--- src/rtl/axi4_lite_pkg.sv ---
// Shared types and constants for the AXI4-Lite register slave.
package axi4_lite_pkg;

    localparam int unsigned DATA_W        = 32;
    localparam int unsigned STRB_W        = DATA_W / 8;
    localparam int unsigned IDX_W         = 4;
    localparam int unsigned NUM_REGS      = 16;
    localparam int unsigned NUM_USER_REGS = NUM_REGS - 1;

    localparam logic [1:0]  RESP_OKAY   = 2'b00;
    localparam logic [1:0]  RESP_SLVERR = 2'b10;
    localparam logic [15:0] ID_TAG      = 16'hA41E;

    typedef enum logic {
        W_IDLE,
        W_RESP
    } w_state_t;

    typedef enum logic {
        R_IDLE,
        R_DATA
    } r_state_t;

    // One committed register write: target index, data and byte strobes.
    typedef struct packed {
        logic [IDX_W-1:0]  index;
        logic [DATA_W-1:0] data;
        logic [STRB_W-1:0] strb;
    } wr_req_t;

endpackage

--- src/rtl/axi4_lite_regfile.sv ---
// Fifteen user registers with byte-strobe writes, plus the read mux
// that also serves the read-only ID word at index 15.
module axi4_lite_regfile
    import axi4_lite_pkg::*;
#(
    parameter int unsigned id = 0
) (
    input  logic                              aclk,
    input  logic                              aresetn,
    input  logic                              wr_en,
    input  wr_req_t                           wr_req,
    input  logic [IDX_W-1:0]                  rd_index,
    output logic [DATA_W-1:0]                 rd_data_c,
    output logic [NUM_USER_REGS*DATA_W-1:0]   reg_q
);

    logic [DATA_W-1:0] regs [NUM_USER_REGS];

    // Byte-lane merge; only lanes with their strobe set are touched.
    always_ff @(posedge aclk) begin
        if (!aresetn) begin
            for (int unsigned i = 0; i < NUM_USER_REGS; i++) begin
                regs[i] <= '0;
            end
        end else if (wr_en) begin
            for (int unsigned i = 0; i < NUM_USER_REGS; i++) begin
                if (wr_req.index == IDX_W'(i)) begin
                    for (int unsigned b = 0; b < STRB_W; b++) begin
                        if (wr_req.strb[b]) begin
                            regs[i][8*b +: 8] <= wr_req.data[8*b +: 8];
                        end
                    end
                end
            end
        end
    end

    always_comb begin
        rd_data_c = '0;
        if (rd_index == IDX_W'(NUM_USER_REGS)) begin
            rd_data_c = {ID_TAG, 16'(id)};
        end else begin
            for (int unsigned i = 0; i < NUM_USER_REGS; i++) begin
                if (rd_index == IDX_W'(i)) begin
                    rd_data_c = regs[i];
                end
            end
        end
    end

    for (genvar g = 0; g < NUM_USER_REGS; g++) begin : g_flat
        assign reg_q[g*DATA_W +: DATA_W] = regs[g];
    end

endmodule

--- src/rtl/axi4_lite_slave_regs.sv ---
// AXI4-Lite slave exposing a 16-word register window; independent
// write (AW/W/B) and read (AR/R) channel FSMs around a register file.
module axi4_lite_slave_regs
    import axi4_lite_pkg::*;
#(
    parameter int unsigned id        = 0,
    parameter logic [31:0] base_addr = 32'h0000_0000
) (
    input  logic                            aclk,
    input  logic                            aresetn,
    input  logic [31:0]                     s_awaddr,
    input  logic [2:0]                      s_awprot,
    input  logic                            s_awvalid,
    output logic                            s_awready,
    input  logic [31:0]                     s_wdata,
    input  logic [3:0]                      s_wstrb,
    input  logic                            s_wvalid,
    output logic                            s_wready,
    output logic [1:0]                      s_bresp,
    output logic                            s_bvalid,
    input  logic                            s_bready,
    input  logic [31:0]                     s_araddr,
    input  logic [2:0]                      s_arprot,
    input  logic                            s_arvalid,
    output logic                            s_arready,
    output logic [31:0]                     s_rdata,
    output logic [1:0]                      s_rresp,
    output logic                            s_rvalid,
    input  logic                            s_rready,
    output logic [NUM_USER_REGS*DATA_W-1:0] reg_q,
    output logic                            wr_pulse,
    output logic [3:0]                      wr_index
);

    // Byte-lane offset and protection bits carry no meaning here.
    logic unused_bits;
    assign unused_bits = ^{s_awprot, s_arprot, s_awaddr[1:0], s_araddr[1:0]};

    w_state_t          w_state, w_state_nx;
    logic              aw_latched, aw_latched_nx;
    logic [29:0]       aw_addr, aw_addr_nx;
    logic              w_latched, w_latched_nx;
    logic [DATA_W-1:0] w_data, w_data_nx;
    logic [STRB_W-1:0] w_strb, w_strb_nx;
    logic              awready_nx, wready_nx, bvalid_nx, wr_pulse_nx;
    logic [1:0]        bresp_nx;
    logic [3:0]        wr_index_nx;
    logic              reg_wr_en_c;
    wr_req_t           reg_wr_req_c;
    logic              aw_in_range_c;

    r_state_t          r_state, r_state_nx;
    logic              arready_nx, rvalid_nx;
    logic [1:0]        rresp_nx;
    logic [DATA_W-1:0] rdata_nx;
    logic [DATA_W-1:0] rd_data_c;
    logic              ar_in_range_c;

    assign aw_in_range_c = (aw_addr[29:4] == base_addr[31:6]);
    assign ar_in_range_c = (s_araddr[31:6] == base_addr[31:6]);
    assign reg_wr_req_c  = '{index: aw_addr[3:0], data: w_data, strb: w_strb};

    axi4_lite_regfile #(
        .id        (id)
    ) u_regfile (
        .aclk      (aclk),
        .aresetn   (aresetn),
        .wr_en     (reg_wr_en_c),
        .wr_req    (reg_wr_req_c),
        .rd_index  (s_araddr[5:2]),
        .rd_data_c (rd_data_c),
        .reg_q     (reg_q)
    );

    // Write channel: collect AW and W in any order, commit one cycle later.
    always_comb begin
        w_state_nx    = w_state;
        aw_latched_nx = aw_latched;
        aw_addr_nx    = aw_addr;
        w_latched_nx  = w_latched;
        w_data_nx     = w_data;
        w_strb_nx     = w_strb;
        bvalid_nx     = s_bvalid;
        bresp_nx      = s_bresp;
        wr_pulse_nx   = 1'b0;
        wr_index_nx   = wr_index;
        reg_wr_en_c   = 1'b0;
        case (w_state)
            W_IDLE: begin
                if (aw_latched && w_latched) begin
                    w_state_nx    = W_RESP;
                    bvalid_nx     = 1'b1;
                    aw_latched_nx = 1'b0;
                    w_latched_nx  = 1'b0;
                    if (!aw_in_range_c) begin
                        bresp_nx = RESP_SLVERR;
                    end else begin
                        bresp_nx = RESP_OKAY;
                        if (aw_addr[3:0] != IDX_W'(NUM_USER_REGS)) begin
                            reg_wr_en_c = 1'b1;
                            wr_pulse_nx = 1'b1;
                            wr_index_nx = aw_addr[3:0];
                        end
                    end
                end else begin
                    if (s_awvalid && s_awready) begin
                        aw_latched_nx = 1'b1;
                        aw_addr_nx    = s_awaddr[31:2];
                    end
                    if (s_wvalid && s_wready) begin
                        w_latched_nx = 1'b1;
                        w_data_nx    = s_wdata;
                        w_strb_nx    = s_wstrb;
                    end
                end
            end
            W_RESP: begin
                if (s_bready) begin
                    w_state_nx = W_IDLE;
                    bvalid_nx  = 1'b0;
                end
            end
            default: w_state_nx = W_IDLE;
        endcase
        awready_nx = (w_state_nx == W_IDLE) && !aw_latched_nx;
        wready_nx  = (w_state_nx == W_IDLE) && !w_latched_nx;
    end

    always_ff @(posedge aclk) begin
        if (!aresetn) begin
            w_state    <= W_IDLE;
            aw_latched <= 1'b0;
            aw_addr    <= '0;
            w_latched  <= 1'b0;
            w_data     <= '0;
            w_strb     <= '0;
            s_awready  <= 1'b0;
            s_wready   <= 1'b0;
            s_bvalid   <= 1'b0;
            s_bresp    <= RESP_OKAY;
            wr_pulse   <= 1'b0;
            wr_index   <= '0;
        end else begin
            w_state    <= w_state_nx;
            aw_latched <= aw_latched_nx;
            aw_addr    <= aw_addr_nx;
            w_latched  <= w_latched_nx;
            w_data     <= w_data_nx;
            w_strb     <= w_strb_nx;
            s_awready  <= awready_nx;
            s_wready   <= wready_nx;
            s_bvalid   <= bvalid_nx;
            s_bresp    <= bresp_nx;
            wr_pulse   <= wr_pulse_nx;
            wr_index   <= wr_index_nx;
        end
    end

    // Read channel: data is captured at the AR handshake, before any same-edge write.
    always_comb begin
        r_state_nx = r_state;
        rvalid_nx  = s_rvalid;
        rdata_nx   = s_rdata;
        rresp_nx   = s_rresp;
        case (r_state)
            R_IDLE: begin
                if (s_arvalid && s_arready) begin
                    r_state_nx = R_DATA;
                    rvalid_nx  = 1'b1;
                    if (ar_in_range_c) begin
                        rdata_nx = rd_data_c;
                        rresp_nx = RESP_OKAY;
                    end else begin
                        rdata_nx = '0;
                        rresp_nx = RESP_SLVERR;
                    end
                end
            end
            R_DATA: begin
                if (s_rready) begin
                    r_state_nx = R_IDLE;
                    rvalid_nx  = 1'b0;
                end
            end
            default: r_state_nx = R_IDLE;
        endcase
        arready_nx = (r_state_nx == R_IDLE);
    end

    always_ff @(posedge aclk) begin
        if (!aresetn) begin
            r_state   <= R_IDLE;
            s_arready <= 1'b0;
            s_rvalid  <= 1'b0;
            s_rdata   <= '0;
            s_rresp   <= RESP_OKAY;
        end else begin
            r_state   <= r_state_nx;
            s_arready <= arready_nx;
            s_rvalid  <= rvalid_nx;
            s_rdata   <= rdata_nx;
            s_rresp   <= rresp_nx;
        end
    end

endmodule

--- config.mk ---
export PLATFORM = asap7
export DESIGN_NAME = axi4_lite_slave_regs
export DESIGN_NICKNAME = d
export VERILOG_FILES = /design/src/rtl/axi4_lite_pkg.sv /design/src/rtl/axi4_lite_regfile.sv /design/src/rtl/axi4_lite_slave_regs.sv
export SDC_FILE = /design/constraint.sdc
export NUM_CORES = 1
export LEC_CHECK = 0
export BUFFER_PORTS_ARGS = -buffer_cell BUFx2_ASAP7_75t_R
export CORE_ASPECT_RATIO = 0.9
export CORE_UTILIZATION = 45
export CORNER = BC
export CTS_CLUSTER_DIAMETER = 30
export CTS_CLUSTER_SIZE = 12
export DETAILED_ROUTE_END_ITERATION = 6
export PLACE_DENSITY_LB_ADDON = 0.08
export SKIP_LAST_GASP = 1
export SYNTH_ARGS = -nofsm -noshare
export SYNTH_HDL_FRONTEND = slang
export SYNTH_SLANG_ARGS = --single-unit
--- constraint.sdc ---
# times in ps, capacitances in fF
create_clock -name aclk -period 460 [get_ports aclk]
set_input_delay 0 -clock aclk [delete_from_list [all_inputs] [get_ports aclk]]
set_output_delay 0 -clock aclk [all_outputs]
set_load 2 [all_outputs]
Word level (Yosys, flattened, before mapping)
Memory sizes are Yosys's and may differ from the RTL's. Index checks and enable logic that the tools add are counted.

Equality and inequality tests: 34. Muxes and demuxes: 346. Reduce and logical (&&, ||, !) cells: 19. Bitwise gates (word level): 65.

Operators by type and width (number): 2-to-1 mux 32 bit (17); 2-to-1 mux 8 bit (60); 2-to-1 mux 1 bit (263); == test 4 bit, second input constant (15); bitwise OR 1 bit (60); logical NOT 26 bit (2); == test 4 x 3 -> 1 bit, second input constant (8); == test 4 x 2 -> 1 bit, second input constant (4); == test 4 x 1 -> 1 bit, second input constant (2); logical NOT 4 bit (2); != test 2 bit, second input constant (4); case mux 1 bit (2 select lines) (4); AND reduction 2 bit (4); logical AND 1 bit (6); AND reduction 3 bit (2); inverter 1 bit (5); 2-to-1 mux 2 bit (2); != test 4 bit, second input constant (1); AND reduction 4 bit (1); logical NOT 1 bit (2).

Word-level logic and storage cells: 482. Memory bits (writable): 480. Flip-flop bits (word level): 116. Memories kept: 1.

Memories: u_regfile.regs (words 15, width 32, rd ports 15, clocked after memory_dff 0, write ports 15, line axi4_lite_regfile.sv:17) `logic [DATA_W-1:0] regs [NUM_USER_REGS];`.

Depth between registers and ports, before layout
Depth after elaboration: 18. Gate-level depth with buffers: 9.

Modules after synthesis
A second synthesis with hierarchy kept.

Cells, all modules: 3363. Area total of the unflattened synthesis: 410.602 um^2.

Modules (own cells, without submodules): axi4_lite_regfile (cells each 2799, area each 338.606 um^2, times used 1); axi4_lite_slave_regs (cells each 564, area each 71.996 um^2, times used 1).

Worst setup path after synthesis
Ideal clock, no wire load.

Path type: register -> register. Start: reg aw_addr[14]. End: mem u_regfile.regs[10][16] (netlist: u_regfile.regs[1][80]). Setup slack: 217.1 ps. Cell stages (with the launch flop): 10. Arrival: 227.7 ps. Required time: 444.8 ps. Path buffers: 3. Path through: DFFHQNx1 -> AND4x1 -> AND5x1 -> AND5x2 -> BUFx6f -> AND3x1 -> BUFx6f -> BUFx6f -> AO21x1 -> OA211x2.

RTL lines: start: declaration (line axi4_lite_slave_regs.sv:41) `logic [29:0] aw_addr, aw_addr_nx;`; start signal: assignment (line axi4_lite_slave_regs.sv:146) `aw_addr <= aw_addr_nx;`; end: declaration (line axi4_lite_regfile.sv:17).

==> results.json <==
{
  "status": "complete, no violations",
  "cp-start-kind": "flop",
  "root_buffer": "BUFx8",
  "worst-slew-pin-transition_ps": 213,
  "route.vias.total": 38600,
  "slew_violations": 0,
  "grt_pass1_wl_um": 22200,
  "pwr-share-clk_pct": 42.6,
  "fin_crit_ps": 332,
  "die_y_um": 31.2,
  "fin_skew_ps": 12.6,
  "dr.first_iter.drc_count": 1070,
  "die_area_mm2": 0.00108,
  "min_path_type": "in -> reg",
  "viasPerCell": 8.48,
  "ant_nets": 0,
  "first_pass_iters": 4,
  "fill_cells": 5111,
  "p_comb_share_pct": 9.5,
  "crit_fanout": 48,
  "drc": 0,
  "rows": 107,
  "gp_congestion": 0.609,
  "fin_crit_sh_pct": 72.3,
  "yosys-top-cells-count": "594 x DFFHQNx1, 580 x INVx1, 404 x OR3x1, 368 x OAI21x1, 285 x OA211x2",
  "clkLatencyLatePin_ps": 83,
  "crit_arrival_ps": 392,
  "max_cap_viol_count": 0,
  "synthCells": 3427,
  "synthArstFlopShare_pct": 0,
  "setup.worst_path.end_class": "flop",
  "post_drt_wl_per_cell_um": 3.57,
  "synth.distinct_cells": 35,
  "grt_max_degree": 145,
  "powerDensity_mw_per_mm2": 8400,
  "ys_top_cells_by_area": "DFFHQNx1 41%, OAI21x1 10%, OR3x1 8.3%",
  "drive_gt1_share_pct": 40.3,
  "area.growth.synth_to_final_pct": 19.5,
  "cts-buffers-inserted": 55,
  "fin_area_um2": 511,
  "relSlewSlack_pct": 33.4,
  "port_buffers": 626,
  "yosysMostFrequentCell": "DFFHQNx1",
  "coreArea_um2": 938,
  "num_antenna_cells": 0,
  "switching_power_uw": 1070,
  "yosys.area.top_type": "DFFHQNx1",
  "leakagePower_uw": 0.341,
  "netlist_area_um2": 427,
  "synth_top_area_share_pct": 40.5,
  "cts_num_sinks": 594,
  "wl_um": 16200,
  "fin_util_pct": 54.5,
  "ys.flop_type": "DFFHQNx1",
  "clockBufferDepth": 3,
  "overflow": 0,
  "h-tree-depth": 2,
  "critical_path_required_ps": 520,
  "postSynthRegisterBits": 594,
  "seq_power_share_pct": 47.8,
  "rsz0062_at_grt": "no",
  "post-cts-setup-buffer-count": 0,
  "io_pins": 639,
  "start_util_pct": 45.6,
  "path_class": "reg -> reg",
  "setup_viol": 0,
  "tns_ps": 0,
  "hold_viol_final": 0,
  "cell_internal_pwr_uw": 3220,
  "clk_pin_slew_ps": 11,
  "place_hpwl_um": 11400,
  "grt_pass1_vias": 33100,
  "avgSynthCellArea_um2": 0.125,
  "die_x_um": 34.5,
  "yosysWarnings": 2,
  "grt.total_usage_pct": 17.2,
  "cts_tree": "done",
  "placed_cell_area_um2": 462,
  "nets": 4397,
  "yosysSeqAreaShare_pct": 40.5,
  "peakVddDrop_mv": 5.26,
  "max_freq_mhz": 3010,
  "switching_share_pct": 25.0
}
per-layer routing:
layer  global-route usage, %  wire length, um  share of wire, %
M2                      38.2             5580                34
M3                      36.4             8020                49
M4                      5.56             2050                13
M5                      3.50              579               3.6
M6                         0               10             0.062
M7                         0                0                 0
registers in the layout, indices dropped and copies added, names as in the netlist, 4 cells and up:
| register | count |
|---|---|
| wr_index | 4 |
| aw_addr | 30 |
| u_regfile.regs | 480 |
| w_data | 32 |
| w_strb | 4 |
| s_rdata | 32 |
critical path, cell delays in order, from the launching register on:
cell and delay (ps):
DFFHQNx1 42, AND4x1 25, AND4x1 27, AND5x2 48, BUFx6f 28, NAND2x2 31
OR3x1 59, OAI21x1 16
placed cells by master, fill, tap and decap left out, types with 2 or more instances in the layout:
master | Yosys | routed
OA222x2 | 38 | 38
BUFx3 | 24 | 42
BUFx8 | 0 | 5
TIELOx1 | 1 | 2
NAND2x1 | 137 | 137
AOI22x1 | 10 | 10
OR4x1 | 20 | 20
OAI21x1 | 368 | 368
AOI221x1 | 4 | 4
OR2x2 | 26 | 26
BUFx16f | 0 | 50
OA33x2 | 4 | 4
AND3x1 | 28 | 28
OR5x1 | 2 | 2
BUFx6f | 7 | 5
OA21x2 | 95 | 95
NOR2x1 | 22 | 22
AO32x1 | 6 | 6
OR3x1 | 404 | 404
AND4x1 | 25 | 25
OAI22x1 | 17 | 17
OA211x2 | 285 | 285
AO21x1 | 279 | 279
OA22x2 | 48 | 48
AND4x2 | 7 | 7
AOI211x1 | 11 | 11
BUFx2 | 271 | 1055
DFFHQNx1 | 594 | 594
AO221x1 | 31 | 31
AND5x2 | 9 | 9
AOI21x1 | 17 | 17
AND2x2 | 52 | 52
INVx1 | 580 | 578
logic make-up after synthesis:
| family | count (synthesis) | synth area share (%) |
|---|---|---|
| buffers and inverters | 884 | 11.3 |
| other | 1 | 0.0102 |
| AOI/OAI and AO/OA | 1213 | 32.4 |
| and+or+nand+nor | 735 | 15.7 |
| DFF | 594 | 40.5 |
per-stage QoR:
| stage | worst slack (ps) | hold WS (ps) | std cells | total power, uW |
|---|---|---|---|---|
| after detailed placement | 132 | 15.2 | 4065 | 2420 |
| after CTS | 140 | 0.0962 | 4552 | 4270 |
| after global routing | 132 | 1.79 | 4552 | 4350 |
| after global placement | 134 | 15.1 | 4065 | 2420 |
| after floorplan | 217 | 1.40 | 3428 | 2340 |
| final | 128 | 6.90 | 4552 | 4290 |
power by group through the flow:
stage               logic [uW]  registers [uW]  clock network, uW
CTS                        395            2050               1820
floorplan                  291            2050                  0
global route               418            2050               1880
detailed placement         310            2110                  0
global placement           310            2110                  0
finish                     409            2050               1830
final timing paths:
kind	slack, ps	cells after the start	start	end
worst max-delay path	128	7	aw_addr[5]	u_regfile.regs[0][157]
worst min-delay path	7	7	s_wdata[13]	w_data[13]
worst max register to register	128	7	aw_addr[5]	u_regfile.regs[0][157]
worst min register to register	42	1	s_bresp[1]	s_bresp[1]
timing repair:
item,CTS,global route
hold buffers,430,0
gates resized for setup,0,0
hold endpoints to repair,85,0
final cells by class:
type	instances	area, um^2	area share, %
timing repair buffer	1103	81.4	15.9
multi-input combinational	1948	206	40.3
inverter	580	25.4	4.98
clock buffer	55	16.9	3.31
tie	2	0.0875	0.0171
tap	268	7.81	1.53
clock inverter	2	0.248	0.0485
sequential	594	173	33.9
(Power assumes the default switching activity.)
